## src/rtl/sys_if_arbiter.sv

```systemverilog
// sys_if_arbiter: round-robin arbiter sharing one sys_if register bus among NUM_REQ requesters.
// Optional macro SYS_IF_ARB_LOCK_EN adds req_lock so one requester can hold the bus for read-modify-write.
module sys_if_arbiter #(
   parameter int NUM_REQ = 4,
   parameter int RD_WAIT = 2
) (
   input  logic                  clk,
   input  logic                  rst_n,
   input  logic [NUM_REQ-1:0]    req_valid,
   input  logic [NUM_REQ-1:0]    req_wr,
   input  logic [NUM_REQ*32-1:0] req_addr,
   input  logic [NUM_REQ*32-1:0] req_wdata,
`ifdef SYS_IF_ARB_LOCK_EN
   input  logic [NUM_REQ-1:0]    req_lock,
`endif
   output logic [NUM_REQ-1:0]    req_ready,
   output logic [NUM_REQ-1:0]    rsp_valid,
   output logic [31:0]           rsp_rdata,
   output logic                  sys_if_wen,
   output logic [31:0]           sys_if_addr,
   output logic [31:0]           sys_if_wdata,
   input  logic [31:0]           sys_if_rdata,
   output logic                  busy
);

   localparam int IW = (NUM_REQ > 1) ? $clog2(NUM_REQ) : 1;

   typedef enum logic [1:0] {IDLE, WRITE, READ, RESP} state_t;

   state_t                   state, state_nxt;
   logic [IW-1:0]            rr_ptr, gnt_idx, cand;
   logic                     gnt_any;
   logic [3:0]               cnt;
   logic [NUM_REQ-1:0][31:0] addr_v, wdata_v;

   assign addr_v  = req_addr;
   assign wdata_v = req_wdata;

`ifdef SYS_IF_ARB_LOCK_EN
   logic locked, lock_hold;

   // Lock is re-evaluated at every response; it drops on the first idle cycle without req_lock.
   always_ff @(posedge clk or negedge rst_n) begin
      if (!rst_n)
         locked <= 1'b0;
      else if (state == RESP)
         locked <= req_lock[rr_ptr];
      else if (state == IDLE && !req_lock[rr_ptr])
         locked <= 1'b0;
   end

   assign lock_hold = locked & req_lock[rr_ptr];
`endif

   // Walk downward so the last hit is the nearest index above rr_ptr.
   always_comb begin
      gnt_any = 1'b0;
      gnt_idx = rr_ptr;
      cand    = '0;
      for (int k = NUM_REQ; k >= 1; k--) begin
         cand = IW'((int'(rr_ptr) + k) % NUM_REQ);
         if (req_valid[cand]) begin
            gnt_any = 1'b1;
            gnt_idx = cand;
         end
      end
`ifdef SYS_IF_ARB_LOCK_EN
      if (lock_hold) begin
         gnt_any = req_valid[rr_ptr];
         gnt_idx = rr_ptr;
      end
`endif
   end

   always_ff @(posedge clk or negedge rst_n) begin
      if (!rst_n)
         state <= IDLE;
      else
         state <= state_nxt;
   end

   always_comb begin
      state_nxt = state;
      req_ready = '0;
      rsp_valid = '0;
      case (state)
         IDLE: begin
            if (gnt_any) begin
               req_ready[gnt_idx] = 1'b1;
               state_nxt          = req_wr[gnt_idx] ? WRITE : READ;
            end
         end
         WRITE: state_nxt = RESP;
         READ:  if (cnt == 4'd0) state_nxt = RESP;
         RESP: begin
            rsp_valid[rr_ptr] = 1'b1;
            state_nxt         = IDLE;
         end
         default: state_nxt = IDLE;
      endcase
   end

   // rr_ptr doubles as the current owner index from grant through response.
   always_ff @(posedge clk or negedge rst_n) begin
      if (!rst_n) begin
         rr_ptr       <= IW'(NUM_REQ - 1);
         sys_if_addr  <= '0;
         sys_if_wdata <= '0;
         rsp_rdata    <= '0;
         cnt          <= '0;
      end else begin
         case (state)
            IDLE: begin
               if (gnt_any) begin
                  rr_ptr       <= gnt_idx;
                  sys_if_addr  <= addr_v[gnt_idx];
                  sys_if_wdata <= wdata_v[gnt_idx];
                  cnt          <= 4'(RD_WAIT - 1);
               end
            end
            WRITE: rsp_rdata <= '0;
            READ: begin
               if (cnt == 4'd0)
                  rsp_rdata <= sys_if_rdata;
               else
                  cnt <= cnt - 4'd1;
            end
            default: ;
         endcase
      end
   end

   assign sys_if_wen = (state == WRITE);
   assign busy       = (state != IDLE);

endmodule

```

## config.mk

```make
export PLATFORM = asap7
export DESIGN_NAME = sys_if_arbiter
export DESIGN_NICKNAME = d
export VERILOG_FILES = /design/src/rtl/sys_if_arbiter.sv
export SDC_FILE = /design/constraint.sdc
export NUM_CORES = 1
export LEC_CHECK = 0
export ABC_AREA = 1
export BUFFER_PORTS_ARGS = -buffer_cell BUFx2_ASAP7_75t_R
export CORE_MARGIN = 0.75
export CORE_UTILIZATION = 50
export CORNER = BC
export DETAILED_ROUTE_END_ITERATION = 16
export PLACE_DENSITY = 0.84
export SETUP_SLACK_MARGIN = 40.0
export SLEW_MARGIN = 20
export SYNTH_ARGS = -nofsm -noshare
export SYNTH_HDL_FRONTEND = slang
export SYNTH_SLANG_ARGS = --single-unit
```

## constraint.sdc

```tcl
# times in ps, capacitances in fF
create_clock -name clk -period 430 [get_ports clk]
set_input_delay 0 -clock clk [delete_from_list [all_inputs] [get_ports clk]]
set_output_delay 0 -clock clk [all_outputs]
set_load 1 [all_outputs]
```

==> results of run 1 <==
logic make-up (layout without fill, tap and decap cells):
group	count (synthesis)	count (layout)	share of synthesized area
and+or+nand+nor	214	214	0.1710
AOI/OAI and AO/OA	348	348	0.3554
other	1	104	0.0003916
buffers and inverters	241	1290	0.1174
DFF	104	104	0.3530
xor gates and xnor gates	2	2	0.002872
tightest hold or removal path, cell delays in order:
cell                 delay (ps)
BUFx2_ASAP7_75t_R            12
NOR2x1_ASAP7_75t_R            8
OR3x1_ASAP7_75t_R            12
BUFx2_ASAP7_75t_R            12
NAND2x1_ASAP7_75t_R           5
BUFx2_ASAP7_75t_R            13
sequential cells by signal (all words and copies together) (netlist names):
signal / cells
rr_ptr: 2
state: 2
sys_if_addr: 32
sys_if_wdata: 32
cnt: 4
rsp_rdata: 32
stage by stage:
step,std cells,cell area (sq um),utilization
floorplan,1013,116.2,-
global placement,1482,145.5,0.6574
detailed placement,1482,145.5,0.6574
CTS,1806,170.5,0.7705
global route,2172,197.3,0.8912
finish,2172,197.3,0.8912
per-layer routing:
layer | routed length, um | part of all wire
M2 | 1201 | 0.24
M3 | 2581 | 0.51
M4 | 846 | 0.17
M5 | 391 | 0.078
M6 | 0 | 0
M7 | 0 | 0
synth_stat cells, types with 4 or more instances:
cell type and number:
BUFx2_ASAP7_75t_R 43, BUFx4f_ASAP7_75t_R 4, AND2x2_ASAP7_75t_R 10, OA21x2_ASAP7_75t_R 38, OR3x1_ASAP7_75t_R 10, OAI21x1_ASAP7_75t_R 83
AND3x1_ASAP7_75t_R 6, DFFASRHQNx1_ASAP7_75t_R 104, NAND2x1_ASAP7_75t_R 89, INVx1_ASAP7_75t_R 178, NOR2x1_ASAP7_75t_R 92, AO22x1_ASAP7_75t_R 32
AO21x1_ASAP7_75t_R 44, BUFx3_ASAP7_75t_R 10, AOI21x1_ASAP7_75t_R 135, AOI22x1_ASAP7_75t_R 16
path summary, 6_finish.rpt:
check,depth (start not counted),endpoint,slack [ps],start
max,15,sys_if_wdata[16],44,rr_ptr[0]
min,6,sys_if_addr[0],-4,req_addr[0]
max reg2reg,15,sys_if_wdata[16],44,rr_ptr[0]
min reg2reg,1,cnt[3],38,cnt[3]
max in group asynchronous,5,sys_if_wdata[19],346,rst_n
min in group asynchronous,4,sys_if_wdata[11],3,rst_n
final cells by class:
type	instances	area, sq um
clock buffers	10	1.152
fillers	720	24.07
multi-input cells	564	59.17
tie cells	104	4.549
inverters	180	7.932
flip-flops and latches	104	39.42
repair buffers	1094	80.51
well taps	110	3.208
clock inverters	6	1.312
repair_timing:
action,CTS,global route
pin swaps,2,0
setup buffers,4,3
setup endpoints to repair,2,13
endpoints found under the hold margin,139,139
hold buffers,304,363
==> run summary, run 1 <==
Global route
* **via count of the first global-routing pass** 11523
* **M4 capacity usage during global routing** 0.07191
* **M3 demand-to-capacity share in global routing** 0.3559
* **total routing usage reported by global routing** 0.1637
* **wire length of the first global-routing pass** 5591 um
* **global routing's busiest layer** M3
* **largest net degree at the start of global routing** 62
* **global-route M2 utilization** 0.3235
* **global route overflow** 0

Yosys
* **leading area contributor after synthesis** DFFASRHQNx1_ASAP7_75t_R
* **proportion of register bits with asynchronous set or reset after synthesis** 1.000
* **post-synth top area share** 0.3530
* **number of storage elements in the synthesis netlist** 104
* **mapped cell area** 111.7 sq um
* **Mapped Cells** 910
* **synth warn** 1
* **synth unique cells** 26
* **most frequently used flop master after synthesis** DFFASRHQNx1_ASAP7_75t_R
* **top area cells in the synthesized netlist** DFFASRHQNx1_ASAP7_75t_R (35%), AOI21x1_ASAP7_75t_R (14%), OAI21x1_ASAP7_75t_R (8.7%)
* **average cell area after synthesis** 0.1227 sq um
* **sequential element share of the synthesized area** 0.3530

Placed design
* **gp weighted congestion** 0.5963
* **Setup WS pre-CTS** 73.37 ps
* **Port-buffer cells** 403
* **detailed placer's ending HPWL** 2363 um

Floorplanning
* **starting utilization of the core area** 0.5046
* **Std-Cell Rows** 55
* **die boundary height** 16.45 um
* **horizontal extent of the die** 16.45 um
* **Boundary Pins** 404
* **Placeable Area** 221.3 sq um
* **overall die area** 270.4 sq um

Layout
* **most frequent standard cell in the layout excluding fill and tap cells** BUFx2_ASAP7_75t_R
* **ANT cells** 0
* **fin nets** 2355
* **Synth-to-Final Area Change** 76.62%
* **share of final-layout standard cells stronger than drive strength 1** 0.5664
* **most frequent cells in the layout** BUFx2_ASAP7_75t_R (1070), INVx1_ASAP7_75t_R (178), AOI21x1_ASAP7_75t_R (135)

Drt
* **total wirelength of the detailed-routed design** 5021 um
* **final routed DRC violation total** 0
* **number of optimization iterations in the first detailed-route pass** 4
* **number of routed nets with antenna violations** 0
* **via count** 14356
* **detail-routed via count per cell** 6.610
* **routed length per instance** 2.312 um
* **initial drt markers** 274

STA
* **crit path setup slack, layout** 44.37 ps
* **Tcrit/Tclk final** 0.8968
* **Max-slew headroom** 0.5690
* **unrepaired setup endpoints after global routing** false
* **worst clock skew on the final layout** 3.927 ps
* **setup TNS** 0 ps
* **Final setup violation count** 0
* **Slew Limit Fails** 0
* **worst hold slack** -3.895 ps
* **slew at the pin with the worst max-slew slack** 137.9 ps
* **time the worst path needs with I/O delays and setup** 385.6 ps
* **maximum clock frequency** 2.593 GHz
* **final number of hold-violating endpoints** 1

Worst setup path
* **critical path fanouts, max** 20
* **CP Capture Type** flip-flop
* **slowest cell on the critical path** NAND2x1_ASAP7_75t_R
* **worst path bufs/invs** 6
* **Critical Setup Path Class** flip-flop to flip-flop
* **startpoint types** flip-flop
* **data required time at the worst endpoint** 469 ps
* **ordered list of cells on the worst path** BUFx3 -> XOR2x2 -> NOR2x1 -> NOR2x1 -> OAI21x1 -> NAND2x1 -> NAND2x1 -> BUFx3 -> NOR2x1 -> BUFx2 -> OR3x1 -> BUFx2 -> NAND2x1 -> BUFx2 -> BUFx2
* **crit-path max cell delay** 58 ps
* **kind of cell with the highest combined delay on the critical path** simple AND/OR/NAND/NOR gates
* **dominant cell type by count on the critical path** BUFx2_ASAP7_75t_R
* **data arrival time at the worst-slack endpoint** 425 ps

Run status
* **result of the run** complete, but fails checks
* **violated checks** hold timing

Clock network
* **Longest Clk Path Bufs** 2
* **clock sink count** 104
* **TritonCTS clock tree** done
* **number of buffers created by CTS** 9
* **number of levels in the clock H-tree** 3
* **Worst-path clk slew** 25 ps
* **clock insertion delay at the later pin of the skew report** 52 ps
* **CTS Root Cell** BUFx4_ASAP7_75t_R
* **post-cts sizing count** 0

Hold path
* **Worst Hold Class** primary input to flip-flop

Flow run
* **max-cap check violation count** 0

Power of run 1 is left out: the tool's default activity adds up to more than one toggle a clock period on the data nets, which glitch-free logic cannot reach.
==> run 2: changes to the inputs <==
--- a/config.mk
+++ b/config.mk
@@ -7,6 +7,7 @@
 export LEC_CHECK = 0
 export ABC_AREA = 1
 export BUFFER_PORTS_ARGS = -buffer_cell BUFx2_ASAP7_75t_R
+export CORE_ASPECT_RATIO = 1.5
 export CORE_MARGIN = 0.75
 export CORE_UTILIZATION = 50
 export CORNER = BC
==> run 2 against run 1 <==
Compared with the run above:
- sequential share of layout area fell by 0.081 points
- via count is the same
- maximum frequency shrank 0.76%
- the flow now finishes without violations
- global-route usage down 0.32 points
- cell count is 1.4% higher
- largest cell class unchanged
==> run summary, run 2 (synthesized netlist as in run 1, its figures left out) <==
Layout
* **registers with the most flip-flops** rsp_rdata (32), sys_if_addr (32), sys_if_wdata (32)
* **Synth-to-Final Area Change** 77.34%
* **FF/Latch Area** 39.42 sq um, unchanged
* **share of final-layout standard cells stronger than drive strength 1** 0.5679, +0.001467
* **area of the multi-input gates** 59.17 sq um, unchanged
* **most frequent cells in the layout** BUFx2_ASAP7_75t_R (1076), INVx1_ASAP7_75t_R (178), AOI21x1_ASAP7_75t_R (135)
* **most frequent standard cell in the layout excluding fill and tap cells** BUFx2_ASAP7_75t_R
* **ANT cells** 0, unchanged
* **number of filler cells placed in the layout** 687, -4.6%
* **fin nets** 2362, +0.30%
* **final core area utilization** 0.9011, +0.009857

STA
* **Tcrit/Tclk final** 0.9037, +0.006856
* **Max-slew headroom** 0.4020, -0.1670
* **worst clock skew on the final layout** 3.236 ps, -0.6908 ps
* **unrepaired setup endpoints after global routing** false
* **Final setup violation count** 0, unchanged
* **Slew Limit Fails** 0, unchanged
* **worst hold slack** 1.509 ps, +5.404 ps
* **time the worst path needs with I/O delays and setup** 388.6 ps, +2.948 ps
* **final number of hold-violating endpoints** 0, -1
* **setup TNS** 0 ps, unchanged
* **maximum clock frequency** 2.573 GHz, -0.76%
* **slew at the pin with the worst max-slew slack** 191.4 ps, +53.43 ps

Clock network
* **number of buffers created by CTS** 9, unchanged
* **number of levels in the clock H-tree** 3, unchanged
* **CTS Root Cell** BUFx4_ASAP7_75t_R
* **TritonCTS clock tree** done
* **clock sink count** 104, unchanged
* **clock insertion delay at the later pin of the skew report** 51 ps, about the same
* **Worst-path clk slew** 22 ps, -3 ps
* **Longest Clk Path Bufs** 2, unchanged
* **post-cts sizing count** 0, unchanged

Drt
* **final routed DRC violation total** 0, unchanged
* **detail-routed via count per cell** 6.517, -1.4%
* **wire length on M2** 1206 um, +0.42%
* **M4 WL post-DR** 750 um, -11%
* **total wirelength of the detailed-routed design** 4825 um, -3.9%
* **number of routed nets with antenna violations** 0, unchanged
* **via count** 14356, unchanged
* **routed length per instance** 2.190 um, -5.3%
* **initial drt markers** 260, -5.1%
* **Routed M3 length** 2451 um, -5.0%
* **number of optimization iterations in the first detailed-route pass** 4, unchanged

Floorplanning
* **Std-Cell Rows** 67, +22%
* **Placeable Area** 219.8 sq um, -0.69%
* **Boundary Pins** 404, unchanged
* **overall die area** 271.3 sq um, +0.33%
* **die boundary height** 19.80 um, +20%
* **starting utilization of the core area** 0.5081, +0.003515
* **horizontal extent of the die** 13.70 um, -17%

Global route
* **largest net degree at the start of global routing** 58, -6.5%
* **global route overflow** 0, unchanged
* **wire length of the first global-routing pass** 5556 um, -0.63%
* **global routing's busiest layer** M3
* **via count of the first global-routing pass** 11586, +0.55%
* **M3 demand-to-capacity share in global routing** 0.3459, -0.009995
* **M4 capacity usage during global routing** 0.05392, -0.01800
* **global-route M2 utilization** 0.3042, -0.01933
* **total routing usage reported by global routing** 0.1605, -0.003207

Flow run
* **max-cap check violation count** 0, unchanged

Worst setup path
* **launching point of the worst reg2reg path** rr_ptr[0]
* **kind of cell with the highest combined delay on the critical path** simple AND/OR/NAND/NOR gates
* **worst path bufs/invs** 5, -1
* **data arrival time at the worst-slack endpoint** 438 ps, +13 ps
* **critical path fanouts, max** 36, +80%
* **startpoint types** flip-flop
* **slowest cell on the critical path** DFFASRHQNx1_ASAP7_75t_R
* **crit-path max cell delay** 60 ps, about the same
* **Critical Setup Path Class** flip-flop to flip-flop
* **launch point of the critical path** rr_ptr[0]
* **CP Capture Type** flip-flop
* **data required time at the worst endpoint** 479 ps, +10 ps
* **ordered list of cells on the worst path** BUFx3 -> XOR2x2 -> NOR2x1 -> NOR2x1 -> OAI21x1 -> NAND2x1 -> NAND2x2 -> BUFx6f -> NAND2x1 -> OAI21x1 -> BUFx2 -> AOI21x1 -> NAND2x1 -> BUFx2 -> BUFx2

Placed design
* **gp weighted congestion** 0.5764, -3.3%
* **detailed placer's ending HPWL** 2423 um, +2.5%
* **Port-buffer cells** 403, unchanged

Hold path
* **worst hold path startpoint** req_wr[0]
* **Worst Hold Class** primary input to flip-flop

Run status
* **result of the run** finished clean

-- run 2: cell count changes in the layout (fill, tap and decap cells not counted), sizes merged --
cell,delta
INV,-1
CKINVDC,-3
BUF,+11
-- run 2: per-stage QoR --
step                area [sq um]  cells  worst slack, ps
CTS                        170.7   1830            41.22
detailed placement         146.1   1506            88.37
global route               198.1   2203            34.14
finish                     198.1   2203            41.42
global placement           146.1   1506            92.77
floorplan                  116.2   1013            166.1
-- run 2: worst reg2reg max path: cells and delay by family (launching register included) --
family	cells	stage delay (ps)
AOI/OAI and AO/OA	3	35
xor gates and xnor gates	1	42
DFF	1	60
buffers and inverters	5	98
and+or+nand+nor	6	151
-- run 2: metal layers --
layer,share of wire,up-vias
M3,0.51,1643
M2,0.25,7185
M5,0.086,6
M6,0,0
M4,0.16,412
M7,0,-
M1,-,5110
-- run 2: path summary, 6_finish.rpt --
kind / endpoint / slack, ps / cells past startpoint
setup / recovery: sys_if_addr[4] / 41 / 15
hold / removal: state[0] / 2 / 7
setup reg to reg: sys_if_addr[4] / 41 / 15
hold reg to reg: cnt[3] / 38 / 1
max in group asynchronous: sys_if_wdata[24] / 331 / 5
min in group asynchronous: sys_if_addr[23] / 7 / 4
-- run 2: area by class of cell --
cell class | instances | share of cell area
Timing Repair Buffer | 1101 | 0.4086
Multi-Input combinational cell | 564 | 0.2987
Sequential cell | 104 | 0.1991
Inverter | 180 | 0.04005
Tie cell | 104 | 0.02297
Tap cell | 134 | 0.01973
Clock buffer | 14 | 0.009938
Clock inverter | 2 | 0.0009570
-- run 2: repair_timing --
item	CTS	global route
endpoints found under the hold margin	136	121
setup buffers	0	8
hold buffers	308	365
pin swaps	1	1
setup endpoints to repair	1	1
Power of run 2 is left out for the same reason.
==> run 3: changes to the inputs <==
--- a/config.mk
+++ b/config.mk
@@ -7,12 +7,14 @@
 export LEC_CHECK = 0
 export ABC_AREA = 1
 export BUFFER_PORTS_ARGS = -buffer_cell BUFx2_ASAP7_75t_R
+export CAP_MARGIN = 10
 export CORE_ASPECT_RATIO = 1.5
 export CORE_MARGIN = 0.75
 export CORE_UTILIZATION = 50
 export CORNER = BC
 export DETAILED_ROUTE_END_ITERATION = 16
 export PLACE_DENSITY = 0.84
+export RECOVER_POWER = 100
 export SETUP_SLACK_MARGIN = 40.0
 export SLEW_MARGIN = 20
 export SYNTH_ARGS = -nofsm -noshare
==> run 3 against run 2 <==
Compared with the run above:
- clock-buffer cell count unchanged
- maximum frequency is 3.1% lower
- routed wire length barely moved
- utilization fell by 0.14 points
- global-route usage is the same
==> run summary, run 3 (synthesized netlist as in run 1, its figures left out) <==
Global route
* **wire length of the first global-routing pass** 5556 um, unchanged
* **via count of the first global-routing pass** 11586, unchanged
* **total routing usage reported by global routing** 0.1605, unchanged
* **largest net degree at the start of global routing** 58, unchanged
* **global route overflow** 0, unchanged

Floorplanning
* **overall die area** 271.3 sq um, unchanged
* **Std-Cell Rows** 67, unchanged
* **die boundary height** 19.80 um, unchanged
* **Placeable Area** 219.8 sq um, unchanged
* **horizontal extent of the die** 13.70 um, unchanged
* **starting utilization of the core area** 0.5081, unchanged
* **Boundary Pins** 404, unchanged

STA
* **Final setup violation count** 0, unchanged
* **Max-slew headroom** 0.4017, about the same
* **maximum clock frequency** 2.493 GHz, -3.1%
* **unrepaired setup endpoints after global routing** false
* **worst hold slack** 2.054 ps, +0.5452 ps
* **Slew Limit Fails** 0, unchanged
* **final number of hold-violating endpoints** 0, unchanged
* **setup TNS** 0 ps, unchanged
* **time the worst path needs with I/O delays and setup** 401.1 ps, +12.56 ps
* **Tcrit/Tclk final** 0.9329, +0.02921
* **slew at the pin with the worst max-slew slack** 191.4 ps, +0.09633 ps
* **worst clock skew on the final layout** 3.367 ps, +0.1310 ps

Drt
* **total wirelength of the detailed-routed design** 4824 um, about the same
* **final routed DRC violation total** 0, unchanged
* **detail-routed via count per cell** 6.515, about the same
* **initial drt markers** 246, -5.4%
* **routed length per instance** 2.190 um, about the same
* **via count** 14352, -0.028%
* **number of routed nets with antenna violations** 0, unchanged
* **number of optimization iterations in the first detailed-route pass** 6, +2

Worst setup path
* **number of cells on the worst reg-to-reg path** 14, -1
* **worst path bufs/invs** 6, +1
* **data required time at the worst endpoint** 470 ps, -9 ps
* **startpoint types** flip-flop
* **kind of cell with the highest combined delay on the critical path** buffers and inverters
* **reg2reg setup slack** 29 ps, -13 ps
* **reg-to-reg critical path endpoint** sys_if_wdata[26]
* **Critical Setup Path Class** flip-flop to flip-flop
* **crit-path max cell delay** 55 ps, -5 ps
* **slowest cell on the critical path** DFFASRHQNx1_ASAP7_75t_R
* **launching point of the worst reg2reg path** rr_ptr[0]
* **CP Capture Type** flip-flop
* **dominant cell type by count on the critical path** BUFx2_ASAP7_75t_R
* **ordered list of cells on the worst path** BUFx2 -> XOR2x2 -> NOR2x1 -> OR3x1 -> AOI21x1 -> BUFx2 -> NAND2x1 -> BUFx3 -> AOI21x1 -> OAI21x1 -> BUFx2 -> NAND2x1 -> BUFx2 -> BUFx2
* **data arrival time at the worst-slack endpoint** 441 ps, +3 ps
* **critical path fanouts, max** 20, -44%

Layout
* **final core area utilization** 0.8997, -0.001394
* **registers with the most flip-flops** rsp_rdata (32), sys_if_addr (32), sys_if_wdata (32)
* **ANT cells** 0, unchanged
* **fin nets** 2362, unchanged
* **most frequent standard cell in the layout excluding fill and tap cells** BUFx2_ASAP7_75t_R
* **area of the multi-input gates** 59.11 sq um, about the same
* **number of filler cells placed in the layout** 695, +1.2%
* **FF/Latch Area** 39.42 sq um, unchanged
* **share of final-layout standard cells stronger than drive strength 1** 0.5669, -0.0009667
* **most frequent cells in the layout** BUFx2_ASAP7_75t_R (1083), INVx1_ASAP7_75t_R (179), AOI21x1_ASAP7_75t_R (135)
* **Synth-to-Final Area Change** 77.06%

Clock network
* **clock insertion delay at the later pin of the skew report** 51 ps, about the same
* **post-cts sizing count** 0, unchanged
* **number of levels in the clock H-tree** 3, unchanged
* **TritonCTS clock tree** done
* **Longest Clk Path Bufs** 2, unchanged
* **clock sink count** 104, unchanged
* **CTS Root Cell** BUFx4_ASAP7_75t_R
* **number of buffers created by CTS** 9, unchanged
* **Worst-path clk slew** 24 ps, +2 ps

Hold path
* **Hold EP** sys_if_wdata[27]
* **cell depth of the worst hold path** 7, unchanged
* **worst hold path startpoint** req_wdata[91]
* **Worst Hold Class** primary input to flip-flop

Run status
* **result of the run** finished clean

Placed design
* **gp weighted congestion** 0.5764, unchanged
* **detailed placer's ending HPWL** 2423 um, unchanged
* **Port-buffer cells** 403, unchanged

Flow run
* **max-cap check violation count** 0, unchanged

-- run 3: timing repair --
action | 4_1_cts | 5_1_grt
hold endpoints to repair | 136 | 121
gates cloned | 0 | 0
pin swaps | 1 | 1
setup buffers | 0 | 8
hold buffers | 308 | 365
setup endpoints to repair | 1 | 1
-- run 3: cell type report --
type,instances,area share
Tap cell,134,0.01976
Clock buffer,14,0.009954
Multi-Input combinational cell,564,0.2989
Tie cell,104,0.02300
Sequential cell,104,0.1994
Timing Repair Buffer,1101,0.4081
Clock inverter,2,0.0009585
Inverter,180,0.03996
-- run 3: per-layer routing --
metal / share of wire / vias to the layer above / track usage / wire, um
M1: - / 5110 / - / -
M2: 0.25 / 7213 / 0.3042 / 1210
M3: 0.51 / 1617 / 0.3459 / 2453
M4: 0.15 / 406 / 0.05392 / 742
M5: 0.086 / 6 / 0.08078 / 417
M6: 0 / 0 / 0 / 0
M7: 0 / - / 0 / 0
-- run 3: metrics by stage --
| step | instances | setup WS, ps | cell area, sq um |
|---|---|---|---|
| floorplan | 1013 | 166.1 | 116.2 |
| global route | 2203 | 18.68 | 197.7 |
| finish | 2203 | 28.86 | 197.7 |
| CTS | 1830 | 41.22 | 170.7 |
| detailed placement | 1506 | 88.37 | 146.1 |
| global placement | 1506 | 92.77 | 146.1 |
-- run 3: tightest hold or removal path: stages --
cell	delay, ps
BUFx2_ASAP7_75t_R	11
NAND2x1_ASAP7_75t_R	9
OAI21x1_ASAP7_75t_R	7
AOI21x1_ASAP7_75t_R	9
NAND2x1_ASAP7_75t_R	6
BUFx2_ASAP7_75t_R	12
BUFx2_ASAP7_75t_R	13
-- run 3: worst max-delay path by stage --
stage,from,end,slack [ps],cells after the start
after CTS,rr_ptr[0],req_ready[1],41,10
final,rr_ptr[0],sys_if_wdata[26],29,14
after global placement,rr_ptr[0],sys_if_wdata[24],93,11
after detailed placement,rr_ptr[0],sys_if_wdata[29],88,11
after global routing,rr_ptr[0],sys_if_wdata[26],19,14
after floorplan,rr_ptr[0],sys_if_wdata[27],166,12
Power of run 3 is left out for the same reason.
